--- config.mk ---
export PLATFORM = ihp-sg13g2
export DESIGN_NAME = skew_fifo_bank
export DESIGN_NICKNAME = d
export VERILOG_FILES = /design/src/rtl/skew_fifo_bank.sv
export SDC_FILE = /design/constraint.sdc
export NUM_CORES = 1
export LEC_CHECK = 0
export BUFFER_PORTS_ARGS = -buffer_cell sg13g2_buf_2
export CORE_MARGIN = 25
export CORE_UTILIZATION = 55
export CTS_CLUSTER_DIAMETER = 60
export DETAILED_ROUTE_END_ITERATION = 6
export GPL_TIMING_DRIVEN = 0
export PLACE_DENSITY = 0.76
export SLEW_MARGIN = 10
export SYNTH_ARGS = -nofsm -noshare
export SYNTH_HDL_FRONTEND = slang
export SYNTH_SLANG_ARGS = --single-unit
--- constraint.sdc ---
create_clock -name clk -period 10.4 [get_ports clk]
set_clock_uncertainty 0.15 [all_clocks]
set_input_delay 1.04 -clock clk [delete_from_list [all_inputs] [get_ports clk]]
set_output_delay 1.04 -clock clk [all_outputs]
set_load 0.02 [all_outputs]
--- src/rtl/skew_fifo_bank.sv ---
// Row FIFO feeding a systolic array edge. Each popped row is fanned out as a
// diagonal wavefront: lane i of a row popped in cycle t is presented in
// cycle t+1+i, with idle lanes driven to zero.
module skew_fifo_bank #(
  parameter int unsigned DATA_W = 16,
  parameter int unsigned DEPTH  = 8,
  parameter int unsigned N_CH   = 4,
  localparam int unsigned CNT_W = $clog2(DEPTH + 1)
) (
  input  logic                   clk,
  input  logic                   rst,
  input  logic                   flush,
  input  logic                   wr_en,
  input  logic [N_CH*DATA_W-1:0] wr_data,
  input  logic                   rd_en,
  output logic [N_CH*DATA_W-1:0] out_data,
  output logic [N_CH-1:0]        out_valid,
  output logic                   full,
  output logic                   empty,
  output logic [CNT_W-1:0]       count,
  output logic                   overflow,
  output logic                   underflow
);

  localparam int unsigned PTR_W = (DEPTH > 1) ? $clog2(DEPTH) : 1;
  localparam int unsigned ROW_W = N_CH * DATA_W;

  logic [ROW_W-1:0] mem [DEPTH];

  logic [PTR_W-1:0] head_q, head_d;
  logic [PTR_W-1:0] tail_q, tail_d;
  logic [CNT_W-1:0] count_q, count_d;
  logic             overflow_q, overflow_d;
  logic             underflow_q, underflow_d;

  logic             pop_acc;
  logic             push_acc;
  logic [ROW_W-1:0] rd_row;

  // Status comes straight from registered occupancy, never from wr_en/rd_en.
  assign full      = (count_q == CNT_W'(DEPTH));
  assign empty     = (count_q == '0);
  assign count     = count_q;
  assign overflow  = overflow_q;
  assign underflow = underflow_q;

  assign rd_row = mem[head_q];

  // Accept decisions; flush suppresses both. A push while empty never
  // bypasses to the read side because pop_acc depends on empty alone.
  always_comb begin
    pop_acc  = rd_en && !empty && !flush;
    push_acc = wr_en && (!full || pop_acc) && !flush;
  end

  // Next-state for pointers, occupancy and sticky error flags.
  always_comb begin
    head_d      = head_q;
    tail_d      = tail_q;
    count_d     = count_q;
    overflow_d  = overflow_q;
    underflow_d = underflow_q;
    if (flush) begin
      head_d      = '0;
      tail_d      = '0;
      count_d     = '0;
      overflow_d  = 1'b0;
      underflow_d = 1'b0;
    end else begin
      if (pop_acc) begin
        head_d = (head_q == PTR_W'(DEPTH - 1)) ? '0 : head_q + 1'b1;
      end
      if (push_acc) begin
        tail_d = (tail_q == PTR_W'(DEPTH - 1)) ? '0 : tail_q + 1'b1;
      end
      unique case ({push_acc, pop_acc})
        2'b10:   count_d = count_q + 1'b1;
        2'b01:   count_d = count_q - 1'b1;
        default: count_d = count_q;
      endcase
      if (wr_en && !push_acc) overflow_d = 1'b1;
      if (rd_en && !pop_acc)  underflow_d = 1'b1;
    end
  end

  // Control state register with asynchronous clear.
  always_ff @(posedge clk or posedge rst) begin
    if (rst) begin
      head_q      <= '0;
      tail_q      <= '0;
      count_q     <= '0;
      overflow_q  <= 1'b0;
      underflow_q <= 1'b0;
    end else begin
      head_q      <= head_d;
      tail_q      <= tail_d;
      count_q     <= count_d;
      overflow_q  <= overflow_d;
      underflow_q <= underflow_d;
    end
  end

  // Row storage; contents are don't-care after reset so it carries no reset.
  always_ff @(posedge clk) begin
    if (push_acc) begin
      mem[tail_q] <= wr_data;
    end
  end

  // Per-lane skew: lane i goes through i delay stages plus the output register.
  for (genvar i = 0; i < N_CH; i++) begin : g_lane
    logic [DATA_W-1:0] lane_q;
    logic              lane_v_q;

    if (i == 0) begin : g_direct
      // Lane 0 is registered straight from the popped row.
      always_ff @(posedge clk or posedge rst) begin
        if (rst) begin
          lane_v_q <= 1'b0;
          lane_q   <= '0;
        end else if (flush) begin
          lane_v_q <= 1'b0;
          lane_q   <= '0;
        end else begin
          lane_v_q <= pop_acc;
          lane_q   <= pop_acc ? rd_row[0 +: DATA_W] : '0;
        end
      end
    end else begin : g_delay
      logic [DATA_W-1:0] dly_d_q [i];
      logic [i-1:0]      dly_v_q;

      // Delay line for lane i, then zero-injecting output register.
      always_ff @(posedge clk or posedge rst) begin
        if (rst) begin
          dly_v_q  <= '0;
          for (int k = 0; k < i; k++) dly_d_q[k] <= '0;
          lane_v_q <= 1'b0;
          lane_q   <= '0;
        end else if (flush) begin
          dly_v_q  <= '0;
          for (int k = 0; k < i; k++) dly_d_q[k] <= '0;
          lane_v_q <= 1'b0;
          lane_q   <= '0;
        end else begin
          dly_v_q[0] <= pop_acc;
          dly_d_q[0] <= pop_acc ? rd_row[i*DATA_W +: DATA_W] : '0;
          for (int k = 1; k < i; k++) begin
            dly_v_q[k] <= dly_v_q[k-1];
            dly_d_q[k] <= dly_d_q[k-1];
          end
          lane_v_q <= dly_v_q[i-1];
          lane_q   <= dly_v_q[i-1] ? dly_d_q[i-1] : '0;
        end
      end
    end

    assign out_valid[i]                 = lane_v_q;
    assign out_data[i*DATA_W +: DATA_W] = lane_q;
  end

endmodule
Word level (Yosys, flattened, before mapping)
Memories as Yosys holds them, arrays and structs flattened. Index checks and enable logic that the tools add are counted.

Multiplexer cells: 34. Eq/ne operators: 5. Reduce and logical (&&, ||, !) cells: 18. $add $sub $neg: 4.

Operators by type and width (number): 16-bit two-way mux (12); 48-bit two-way mux (1); 32-bit two-way mux (1); 3-bit two-way mux (7); 1-bit two-way mux (10); 4-bit one-hot mux with 2 select lines (1); 2-bit nonzero test (4); 3-bit by 1-bit adder with 3-bit output (second input constant) (2); 3-bit equality test (second input constant) (2); 1-bit logical AND (6); 1-bit logical NOT (5); 4-bit by 1-bit adder with 4-bit output (second input constant) (1); 4-bit equality test (second input constant) (1); 4-bit logical NOT (1); 4-bit two-way mux (1); 4-bit by 1-bit subtractor with 4-bit output (second input constant) (1); 3-bit nonzero test (1); 2-bit by 1-bit equality test with 1-bit output (second input constant) (1); 2-bit equality test (second input constant) (1); 2-bit two-way mux (1); 1-bit logical OR (1).

Memories kept: 1. RAM bits: 512. Output and inout bits: 76. Flip-flop bits (word level): 181.

Memories: mem (words 8, width 64, read ports 1, clocked after Yosys merged registers in 0, write ports 1, RTL line 28) `logic [ROW_W-1:0] mem [DEPTH];`.

Logic depth before layout (Yosys ltp)
Gate-level depths: netlist of the first run.

Word-level depth: 11. Gate-level depth with buffers: 10. Mapped depth without buffers: 4.

Worst setup path before layout of the first run
No wires, ideal clock.

Path kind: input port to flip-flop. From: input rd_en. To: memory mem[1][10] in the netlist's numbering. Arrival: 2.013 ns. Path slack: 8.115 ns. Stages on the path: 9. Path through: buf_4 nand2b_2 o21ai_1 buf_4 buf_16 nor4_2 buf_16 buf_16 mux2_1.

Word-level cells in the longest chain between the ends: 7.

Ends and longest elaborated chain: start, declared (RTL line 15) `input logic rd_en,`; 1-bit logical AND (2 in a row) (RTL line 52) `pop_acc = rd_en && !empty && !flush;`; 1-bit logical OR (RTL line 53) `push_acc = wr_en && (!full || pop_acc) && !flush;`; 1-bit logical AND (2 in a row) (RTL line 53); 1-bit two-way mux (RTL line 105) `if (push_acc) begin`; 1-bit two-way mux (implied by the code) (RTL line 106) `mem[tail_q] <= wr_data;`; end, declared (RTL line 28).

Every way passes these cells.

Worst setup path after layout of the first run
From: input rd_en. To: memory mem[5][25] in the netlist's numbering.

The elaborated chain is that of the path after synthesis.

==> results of run 1 <==
## Yosys cell counts
cell	number	share of area [%]
and2_1	49	0.81
buf_8	17	0.73
tiehi	1	0.013
nor4_2	4	0.16
inv_1	8	0.079
nand2_1	3	0.040
nand2b_2	2	0.053
nand4_1	2	0.040
nor2b_1	117	1.9
or4_1	1	0.026
nand3_1	2	0.033
a21oi_1	69	1.1
or2_1	2	0.033
xnor2_1	1	0.026
nor3_2	3	0.089
mux2_1	517	17
dfrbpq_1	688	62
o21ai_1	5	0.083
xor2_1	3	0.079
buf_16	44	3.6
buf_4	12	0.32
buf_2	24	0.40
or3_1	2	0.046
a22oi_1	1	0.020
nor4_1	3	0.060
nand2b_1	7	0.12
buf_1	107	1.4
nor2_1	76	1.0
or3_2	1	0.026
a21o_1	1	0.023
mux4_1	128	8.9
## final cells by class
class | instances | area share [%]
Clock buffer | 122 | 8.24
Tie cell | 512 | 5.65
Timing Repair Buffer | 226 | 2.70
Inverter | 8 | 0.0662
Clock inverter | 20 | 0.187
Buffer | 204 | 5.42
Sequential cell | 688 | 51.2
Multi-Input combinational cell | 999 | 26.5
## registers in the layout, summed over array words and instances, names as in the netlist
signal,flops
head_q,3
g_lane.g_delay.dly_v_q,2
tail_q,3
underflow,1
g_lane.g_delay.dly_d_q,96
mem,512
count,4
g_lane.lane_v_q,2
overflow,1
g_lane.lane_q,64
## power groups by stage
stage	logic, W	clock network [W]	registers, W
finish	0.000703	0.00248	0.00418
detailed placement	0.000694	0	0.00421
global placement	0.000659	0	0.00420
global route	0.000756	0.00258	0.00421
CTS	0.000702	0.00249	0.00418
floorplan	0.000566	0	0.00417
## per-stage QoR
step                cell area (um2)  std cells  hold WS, ns  total power, W  utilization [%]
global placement              59200       2488       0.0955         0.00486             59.9
global route                  65800       2779       0.0942         0.00755             66.6
detailed placement            60300       2637       0.0957         0.00490             61.0
CTS                           65800       2779       0.0920         0.00737             66.6
finish                        65800       2779        0.101         0.00737             66.6
floorplan                     58500       2411       0.0940         0.00474                -
## worst max-delay path: cells and delay by family
| family | cells | cell delay [ns] |
|---|---|---|
| multiplexers | 1 | 0.24 |
| AO/OA/AOI/OAI | 1 | 0.06 |
| buffers and inverters | 9 | 1.80 |
| AND/OR/NAND/NOR | 2 | 0.35 |
## worst min path at each step
stage,cells past startpoint,endpoint
after floorplan,1,g_lane[1].lane_q[0]
after global placement,1,g_lane[3].lane_q[15]
after detailed placement,1,g_lane[3].lane_q[7]
after CTS,1,g_lane[2].g_delay.dly_d_q[2]
after global routing,1,g_lane[3].g_delay.dly_d_q[31]
final,1,g_lane[1].lane_q[14]
## layout by cell type, fill, tap and decap left out
cell type,instances
a22oi_1,1
buf_2,101
o21ai_1,5
nand3_1,2
buf_4,12
nand2b_1,7
a21oi_1,69
or3_1,2
nand4_1,2
mux2_1,517
or4_1,1
dfrbpq_1,688
inv_2,5
buf_1,256
buf_8,22
xor2_1,3
nor3_2,3
or3_2,1
and2_1,49
nand2_1,3
inv_4,1
inv_1,22
nor4_2,4
mux4_1,128
a21o_1,1
or2_1,2
buf_16,161
nor2b_1,117
nand2b_2,2
nor4_1,3
tiehi,512
xnor2_1,1
nor2_1,76
## logic make-up after synthesis
group / after synthesis / synth area share (%)
AOI/OAI and AO/OA: 76 / 1.27
DFF: 688 / 61.5
xor gates and xnor gates: 4 / 0.106
and+or+nand+nor: 274 / 4.48
buffers and inverters: 212 / 6.59
muxes: 645 / 26.0
other: 1 / 0.0132
## layer usage
metal   global-route usage (%)  vias to the layer above  share of wire, %
Metal1                       -                     8667                 -
Metal2                    24.4                     7757                54
Metal3                    16.0                      180                44
Metal4                  0.0885                       13               1.6
Metal5                       0                        -              0.11
==> key figures, run 1 <==
Placement
  • Buffers on Ports: 77
  • DP HPWL: 76.2 mm
  • GP Congestion: 0.516
  • Post-place setup slack: 6.63 ns

Worst setup path
  • CP max stage cell: buf_1
  • Crit path DAT: 3.51 ns
  • Worst Setup SP: rd_en
  • CP peak stage delay: 0.57 ns
  • Worst Reg-to-Reg Cells: 13
  • Critical path launch point type: input port
  • Crit path top cell by count: buf_1
  • Crit path max fanout: 8
  • Setup CP Type: input port to register
  • Worst Setup End Kind: register
  • RR Endpoint: mem[0][40]
  • Reg2Reg Setup Slack: 7.47 ns
  • Crit-path cells: buf_4, buf_1, nand2b_2, o21ai_1, buf_4, buf_16, buf_1, nor3_2, buf_16, buf_1, buf_16, buf_1, mux2_1
  • CP endpoint: mem[5][25]
  • Worst r2r src: count[1]
  • CP Data Required Time: 10.47 ns

Power and ir drop
  • Clock power share: 33.7%
  • Sequential power share: 56.8%
  • Worst IR drop on VDD: 0.00144 V
  • Int Pwr: 0.00618 W
  • Leakage power total: 2620 nW
  • Switch share: 16.1%
  • NetSw: 0.00119 W
  • Logic pwr share: 9.5%
  • Pwr Density: 112 nW/um2

Yosys
  • Register bit count reported by yosys: 688
  • Synth Cell Area: 54,800 um2
  • Yosys warns: 1
  • Yosys cell types: 31
  • Mean Syn Cell Area: 28.8 um2
  • Cell count after synthesis: 1,900
  • Seq/Total Area, Yosys: 61.5%

Status
  • Run status: complete, but fails checks
  • Failing checks: max-fanout violations

STA
  • Min cycle time layout: 3.44 ns
  • Fmax achieved: 291 MHz
  • RSZ-0062 raised after global routing: no
  • Max_slew headroom: 69.8%
  • Final setup margin: 6.96 ns
  • Max-slew violation count: 0
  • Least-Margin Pin Slew: 0.758 ns
  • Final hold violation count: 0
  • Endpoints failing setup: 0
  • Setup TNS: 0 ns
  • Max-fanout violation count: 1
  • Period utilization: 33.1%

Route
  • Pre-Repair DR Iteration Count: 4
  • Via count: 16.6k
  • DRT Wirelength: 102 mm
  • Metal4 WL post-DR: 1.59 mm
  • # DRC: 0
  • Vias/cell: 5.98
  • Avg WL per Cell: 36.6 um
  • Antenna Violating Nets Remaining: 0
  • WL Metal2: 54.9 mm
  • 1st-iter DRT viols: 681
  • Metal3 WL: 45.2 mm

Clock network
  • TritonCTS Sinks: 688
  • Clock tree from TritonCTS: done
  • CTS H-tree depth: 4
  • Root Driver: buf_16
  • Post_cts resized: 0
  • Worst-path clk slew: 0.02 ns
  • CTS Hold Bufs: 0
  • CTS Buffer Depth: 3
  • CTS Buf Count: 111
  • Clock latency on the worst-skew pair: 0.35 ns
  • Number of setup buffers added after CTS: 0

Final layout
  • Share of cells above drive strength 1: 11.2%
  • Register area: 33,700 um2
  • Area added between synthesis and finish: 20.1%
  • Area of the multi-input gates: 17,500 um2
  • Final nets: 2,819
  • N_diodes: 0
  • Fillers: 4,116

Hold path
  • Worst hold-check path type: register to register
  • Hold Crit Start: g_lane[1].g_delay.dly_d_q[14]

Floorplanning
  • Core Rows: 83
  • Die area: 134,000 um2
  • Starting density of the core: 55.5%
  • Tapcells: 0
  • I/O pin count: 145
  • Core Area: 98,800 um2
  • Chip height: 366 um
  • Die Span X: 366 um

Job
  • MaxCap Viol Count: 0

Global route
  • Vias in the first global route: 18.4k
  • Congestion Overflow GR: 0
  • First-pass GRT wire length: 150 mm
  • Antenna violations before repair: 3
  • Largest net degree at the start of global routing: 17
  • Aggregate global-route resource usage: 9.92%
(Power assumes the default switching activity.)
==> inputs of run 2 (changes only) <==
--- a/config.mk
+++ b/config.mk
@@ -7,11 +7,11 @@
 export LEC_CHECK = 0
 export BUFFER_PORTS_ARGS = -buffer_cell sg13g2_buf_2
 export CORE_MARGIN = 25
-export CORE_UTILIZATION = 55
+export CORE_UTILIZATION = 54
 export CTS_CLUSTER_DIAMETER = 60
 export DETAILED_ROUTE_END_ITERATION = 6
 export GPL_TIMING_DRIVEN = 0
-export PLACE_DENSITY = 0.76
+export PLACE_DENSITY = 0.78
 export SLEW_MARGIN = 10
 export SYNTH_ARGS = -nofsm -noshare
 export SYNTH_HDL_FRONTEND = slang
==> constraint.sdc (replaced) <==
create_clock -name clk -period 3 [get_ports clk]
set_clock_uncertainty 0.15 [all_clocks]
set_input_delay 0.3 -clock clk [delete_from_list [all_inputs] [get_ports clk]]
set_output_delay 0.3 -clock clk [all_outputs]
set_load 0.02 [all_outputs]
==> key figures, run 2 (synthesis gave the netlist of run 1 again) <==
Power and ir drop
  • Worst IR drop on VDD: 0.00402 V (was 0.00144 V)
  • Leakage power total: 2680 nW (was 2620 nW)
  • Pwr Density: 385 nW/um2 (was 112 nW/um2)

Global route
  • Congestion Overflow GR: 0 (unchanged)
  • Largest net degree at the start of global routing: 17 (unchanged)
  • Vias in the first global route: 18.4k (about the same)
  • Aggregate global-route resource usage: 9.58% (was 9.92%)
  • First-pass GRT wire length: 149 mm (was 150 mm)
  • Antenna violations before repair: 1 (was 3)

Clock network
  • Clock latency on the worst-skew pair: 0.35 ns (about the same)
  • CTS Hold Bufs: 1 (was 0)
  • CTS Buffer Depth: 3 (unchanged)
  • Number of setup buffers added after CTS: 0 (unchanged)
  • Worst-path clk slew: 0.02 ns (about the same)
  • Root Driver: buf_16 (unchanged)
  • TritonCTS Sinks: 688 (unchanged)
  • CTS Buf Count: 106 (was 111)
  • Clock tree from TritonCTS: done (unchanged)
  • CTS H-tree depth: 4 (unchanged)
  • Post_cts resized: 0 (unchanged)

Worst setup path
  • Critical path launch point type: register (was input port)
  • Crit path top cell by count: buf_16 (was buf_1)
  • Crit-path cells: buf_16, or3_2, buf_8, o21ai_1, buf_4, buf_16, buf_1, nand2b_2, buf_16, buf_1, buf_16, buf_1, mux2_1 (was buf_4, buf_1, nand2b_2, o21ai_1, buf_4, buf_16, buf_1, nor3_2, buf_16, buf_1, buf_16, buf_1, mux2_1)
  • Setup CP Type: register to register (was input port to register)
  • CP peak stage delay: 0.46 ns (was 0.57 ns)
  • CP Data Required Time: 3.07 ns (was 10.47 ns)
  • Crit path DAT: 2.87 ns (was 3.51 ns)
  • Crit path max fanout: 8 (unchanged)
  • Reg2Reg Setup Slack: 0.20 ns (was 7.47 ns)
  • CP max stage cell: buf_1 (unchanged)
  • Worst Setup End Kind: register (unchanged)

STA
  • RSZ-0062 raised after global routing: no (unchanged)
  • Final hold violation count: 0 (unchanged)
  • Fmax achieved: 357 MHz
  • Least-Margin Pin Slew: 0.662 ns (was 0.758 ns)
  • Max-fanout violation count: 1 (unchanged)
  • Min cycle time layout: 2.80 ns
  • Max-slew violation count: 0 (unchanged)
  • Max_slew headroom: 73.6% (was 69.8%)
  • Endpoints failing setup: 0 (unchanged)
  • Final setup margin: 0.200 ns (was 6.96 ns)
  • Period utilization: 93.3%
  • WHS: 0.0761 ns (was 0.101 ns)

Final layout
  • Area of the multi-input gates: 17,500 um2 (unchanged)
  • Most frequent cells in the layout: dfrbpq_1 (688), mux2_1 (517), tiehi (512), buf_1 (257), buf_16 (158) (was dfrbpq_1 (688), mux2_1 (517), tiehi (512), buf_1 (256), buf_16 (161))
  • Final nets: 2,816 (was 2,819)
  • Max reg flops: 512 (unchanged)
  • Fillers: 4,198 (was 4,116)
  • Largest registers: mem (512), g_lane.g_delay.dly_d_q (96), g_lane.lane_q (64) (unchanged)
  • Top reg by flops: mem (unchanged)
  • Fin area: 65,500 um2 (was 65,800 um2)
  • N_diodes: 0 (unchanged)
  • Register area: 33,700 um2 (unchanged)
  • Share of cells above drive strength 1: 11.0% (was 11.2%)
  • Commonest non-fill, non-tap cell in the layout: dfrbpq_1 (unchanged)
  • Area added between synthesis and finish: 19.6% (was 20.1%)

Floorplanning
  • I/O pin count: 145 (unchanged)
  • Die area: 136,000 um2 (was 134,000 um2)
  • Die Span X: 369 um (was 366 um)
  • Core Area: 99,700 um2 (was 98,800 um2)
  • Tapcells: 0 (unchanged)
  • Chip height: 369 um (was 366 um)
  • Core Rows: 83 (unchanged)
  • Starting density of the core: 55.0% (was 55.5%)

Placement
  • Buffers on Ports: 77 (unchanged)
  • DP HPWL: 75.7 mm (was 76.2 mm)
  • GP Congestion: 0.509 (was 0.516)
  • Placed cell areas: 60,300 um2 (about the same)
  • Post-place setup slack: -0.0220 ns (was 6.63 ns)

Route
  • Via count: 16.5k (was 16.6k)
  • Vias/cell: 5.98 (about the same)
  • # DRC: 0 (unchanged)
  • 1st-iter DRT viols: 786 (was 681)
  • Avg WL per Cell: 36.5 um (was 36.6 um)
  • Antenna Violating Nets Remaining: 0 (unchanged)
  • DRT Wirelength: 101 mm (was 102 mm)
  • Pre-Repair DR Iteration Count: 4 (unchanged)

Job
  • MaxCap Viol Count: 0 (unchanged)

Status
  • Failing checks: max-fanout violations (unchanged)
  • Run status: complete, but fails checks (unchanged)

Hold path
  • Worst hold-check path type: input port to register (was register to register)
[run 2: cell types whose count changed in the layout (fill, tap and decap cells not counted)]
| cell | delta |
|---|---|
| inv_1 | -8 |
| buf_16 | -3 |
| inv_4 | +1 |
| buf_1 | +1 |
| buf_8 | -5 |
| inv_2 | -2 |
| dlygate4sd3_1 | +1 |
[run 2: worst max-delay path: cells and delay by family (launching register included)]
kind | cells | cell delay [ns]
DFF | 1 | 0.21
buffers and inverters | 9 | 1.61
muxes | 1 | 0.24
AOI/OAI and AO/OA | 1 | 0.11
and+or+nand+nor | 2 | 0.35
[run 2: per-layer routing]
metal	routed length (um)	up-vias	track usage (%)	share of wire (%)
Metal1	-	8613	-	-
Metal2	54300	7743	23.4	54
Metal3	45300	174	15.6	45
Metal4	1210	8	0.123	1.2
Metal5	24	-	0	0.024
[run 2: worst paths after layout]
check,cells past startpoint,startpoint,endpoint
setup / recovery,13,count[1],mem[0][4]
min in group asynchronous,4,rst,g_lane[2].g_delay.dly_d_q[20]
hold / removal,4,rd_en,count[3]
hold reg to reg,1,g_lane[1].g_delay.dly_d_q[10],g_lane[1].lane_q[10]
setup reg to reg,13,count[1],mem[0][4]
max in group asynchronous,7,rst,head_q[2]
[run 2: stage by stage]
step	utilization [%]	TNS, ns	std cells	power (W)
6_report	65.7	0	2764	0.0252
5_1_grt	65.7	0	2764	0.0258
4_1_cts	65.7	0	2764	0.0252
3_5_place_dp	60.5	-0.0677	2638	0.0170
3_3_place_gp	59.4	0	2488	0.0168
2_1_floorplan	-	0	2411	0.0164
[run 2: power by group]
part           switching (W)  total, W  internal (W)
clock network        0.00273   0.00826       0.00553
registers           0.000417    0.0145        0.0141
logic               0.000919   0.00245       0.00154
[run 2: final cells by class]
cell class | instances | share of cell area, %
clock buffer | 114 | 7.89
timing repair buffer | 228 | 2.75
buffer | 204 | 5.44
tie | 512 | 5.67
clock inverter | 11 | 0.113
sequential | 688 | 51.4
inverter | 8 | 0.0692
multi-input combinational | 999 | 26.6
==> inputs of run 3 (changes only) <==
--- a/config.mk
+++ b/config.mk
@@ -12,6 +12,7 @@
 export DETAILED_ROUTE_END_ITERATION = 6
 export GPL_TIMING_DRIVEN = 0
 export PLACE_DENSITY = 0.78
+export SETUP_SLACK_MARGIN = 0.4
 export SLEW_MARGIN = 10
 export SYNTH_ARGS = -nofsm -noshare
 export SYNTH_HDL_FRONTEND = slang
==> key figures, run 3 (synthesis gave the netlist of run 1 again) <==
Final layout
  • Share of cells above drive strength 1: 11.7% (was 11.0%)
  • Final nets: 2,816 (unchanged)
  • Fin area: 65,600 um2 (was 65,500 um2)
  • Area of the multi-input gates: 17,500 um2 (unchanged)
  • Area added between synthesis and finish: 19.7% (was 19.6%)
  • Finished Core Util: 65.8% (was 65.7%)
  • Commonest non-fill, non-tap cell in the layout: dfrbpq_1 (unchanged)
  • N_diodes: 0 (unchanged)
  • Finished Layout Cells: 2,764 (unchanged)
  • Top reg by flops: mem (unchanged)
  • Fillers: 4,199 (was 4,198)
  • Register area: 33,700 um2 (unchanged)
  • Max reg flops: 512 (unchanged)
  • Largest registers: mem (512), g_lane.g_delay.dly_d_q (96), g_lane.lane_q (64) (unchanged)
  • Most frequent cells in the layout: dfrbpq_1 (688), mux2_1 (517), tiehi (512), buf_1 (237), buf_16 (158) (was dfrbpq_1 (688), mux2_1 (517), tiehi (512), buf_1 (257), buf_16 (158))

STA
  • Fmax achieved: 406 MHz (was 357 MHz)
  • Least-Margin Pin Slew: 0.583 ns (was 0.662 ns)
  • Max-slew violation count: 0 (unchanged)
  • Max_slew headroom: 76.7% (was 73.6%)
  • Final hold violation count: 0 (unchanged)
  • Period utilization: 82.1% (was 93.3%)
  • Max-fanout violation count: 1 (unchanged)
  • Endpoints failing setup: 0 (unchanged)
  • RSZ-0062 raised after global routing: no (unchanged)
  • Min cycle time layout: 2.46 ns (was 2.80 ns)
  • Setup TNS: 0 ns (unchanged)

Placement
  • Buffers on Ports: 77 (unchanged)
  • DP HPWL: 75.7 mm (unchanged)
  • # placed instances: 2,638 (unchanged)
  • Placed cell areas: 60,300 um2 (unchanged)
  • GP Congestion: 0.509 (unchanged)

Power and ir drop
  • Int Pwr: 0.0211 W (about the same)
  • Leakage power total: 2680 nW (about the same)
  • Sequential power share: 57.5% (about the same)
  • Clock power share: 32.8% (about the same)
  • Switch share: 16.1% (about the same)
  • Logic pwr share: 9.7% (about the same)
  • Worst IR drop on VDD: 0.00403 V (was 0.00402 V)
  • Pwr Density: 384 nW/um2 (was 385 nW/um2)
  • NetSw: 0.00406 W (was 0.00407 W)

Clock network
  • CTS Buf Count: 106 (unchanged)
  • TritonCTS Sinks: 688 (unchanged)
  • Number of setup buffers added after CTS: 0 (unchanged)
  • CTS Buffer Depth: 3 (unchanged)
  • Worst-path clk slew: 0.02 ns (about the same)
  • Clock tree from TritonCTS: done (unchanged)
  • CTS H-tree depth: 4 (unchanged)
  • Root Driver: buf_16 (unchanged)
  • Clock latency on the worst-skew pair: 0.35 ns (about the same)

Worst setup path
  • Crit path max fanout: 8 (unchanged)
  • Setup CP Type: register to register (unchanged)
  • Worst Setup End Kind: register (unchanged)
  • Crit path DAT: 2.53 ns (was 2.87 ns)
  • CP Data Required Time: 3.07 ns (about the same)
  • Critical path launch point type: register (unchanged)

Route
  • WL Metal2: 54.2 mm (was 54.3 mm)
  • DRT Wirelength: 101 mm (about the same)
  • # DRC: 0 (unchanged)
  • Avg WL per Cell: 36.5 um (about the same)
  • Vias/cell: 5.98 (about the same)
  • Metal4 WL post-DR: 1.43 mm (was 1.21 mm)
  • Pre-Repair DR Iteration Count: 4 (unchanged)
  • Metal3 WL: 45.3 mm (about the same)
  • Via count: 16.5k (about the same)
  • Antenna Violating Nets Remaining: 0 (unchanged)
  • 1st-iter DRT viols: 774 (was 786)

Floorplanning
  • Chip height: 369 um (unchanged)
  • Tapcells: 0 (unchanged)
  • Core Area: 99,700 um2 (unchanged)
  • Core Rows: 83 (unchanged)
  • Starting density of the core: 55.0% (unchanged)
  • Die area: 136,000 um2 (unchanged)
  • Die Span X: 369 um (unchanged)
  • I/O pin count: 145 (unchanged)

Hold path
  • Worst hold-check path type: input port to register (unchanged)

Global route
  • Vias in the first global route: 18.4k (about the same)
  • Congestion Overflow GR: 0 (unchanged)
  • Largest net degree at the start of global routing: 17 (unchanged)
  • Aggregate global-route resource usage: 9.58% (about the same)
  • Antenna violations before repair: 1 (unchanged)
  • First-pass GRT wire length: 149 mm (about the same)

Status
  • Run status: complete, but fails checks (unchanged)
  • Failing checks: max-fanout violations (unchanged)

Job
  • MaxCap Viol Count: 0 (unchanged)
==> run 3: cell count changes in the layout (fill, tap and decap cells not counted) <==
cell	change
buf_1	-20
buf_2	+19
buf_4	+1
==> run 3: layer usage <==
metal   track usage [%]  part of all wire (%)
Metal5                0                 0.014
Metal4            0.111                   1.4
Metal3             15.6                    45
Metal2             23.4                    54
==> run 3: power groups by stage <==
stage                     clock network (W)  logic [W]  registers (W)
after global routing                0.00860    0.00263         0.0146
after floorplan                           0    0.00196         0.0144
after global placement                    0    0.00229         0.0145
final                               0.00826    0.00245         0.0145
after CTS                           0.00828    0.00245         0.0145
after detailed placement                  0    0.00242         0.0146
==> run 3: layout make-up <==
class	instances	share of cell area [%]
clock buffers	114	7.88
multi-input cells	999	26.6
inverters	8	0.0692
clock inverters	11	0.113
plain buffers	204	5.44
tie cells	512	5.67
repair buffers	228	2.81
flip-flops and latches	688	51.4
==> run 3: worst paths after layout <==
kind                                                 end  cells past startpoint                     startpoint  slack (ns)
hold / removal                                  count[3]                      4                          rd_en        0.08
max in group asynchronous  g_lane[2].g_delay.dly_d_q[18]                      7                            rst        1.42
setup / recovery                              mem[7][47]                     13                       count[1]        0.54
min in group asynchronous  g_lane[2].g_delay.dly_d_q[20]                      4                            rst        0.54
hold reg to reg                     g_lane[1].lane_q[10]                      1  g_lane[1].g_delay.dly_d_q[10]        0.10
setup reg to reg                              mem[7][47]                     13                       count[1]        0.54
==> run 3: what timing repair did <==
action | 4_1_cts | 5_1_grt
endpoints found under the hold margin | 1 | 0
resized for setup | 7 | 14
hold buffers | 1 | 0
endpoints found under the setup margin | 161 | 128
==> run 3: metrics by stage <==
stage / setup slack [ns] / hold WS, ns / total power (W)
5_1_grt: 0.399 / 0.0439 / 0.0258
3_5_place_dp: -0.0220 / 0.0960 / 0.0170
4_1_cts: 0.391 / 0.00439 / 0.0252
3_3_place_gp: 0.0397 / 0.0965 / 0.0168
2_1_floorplan: 0.821 / 0.0940 / 0.0164
6_report: 0.536 / 0.0754 / 0.0252
==> run 3: critical path, cell delays in order, from the launching register on <==
cell and delay, ns:
dfrbpq_1 0.22, buf_16 0.10, or3_2 0.09, buf_8 0.08, o21ai_1 0.07, buf_4 0.11
buf_16 0.08, buf_1 0.16, nor3_2 0.19, buf_16 0.12, buf_2 0.30, buf_16 0.16
buf_1 0.27, mux2_1 0.23
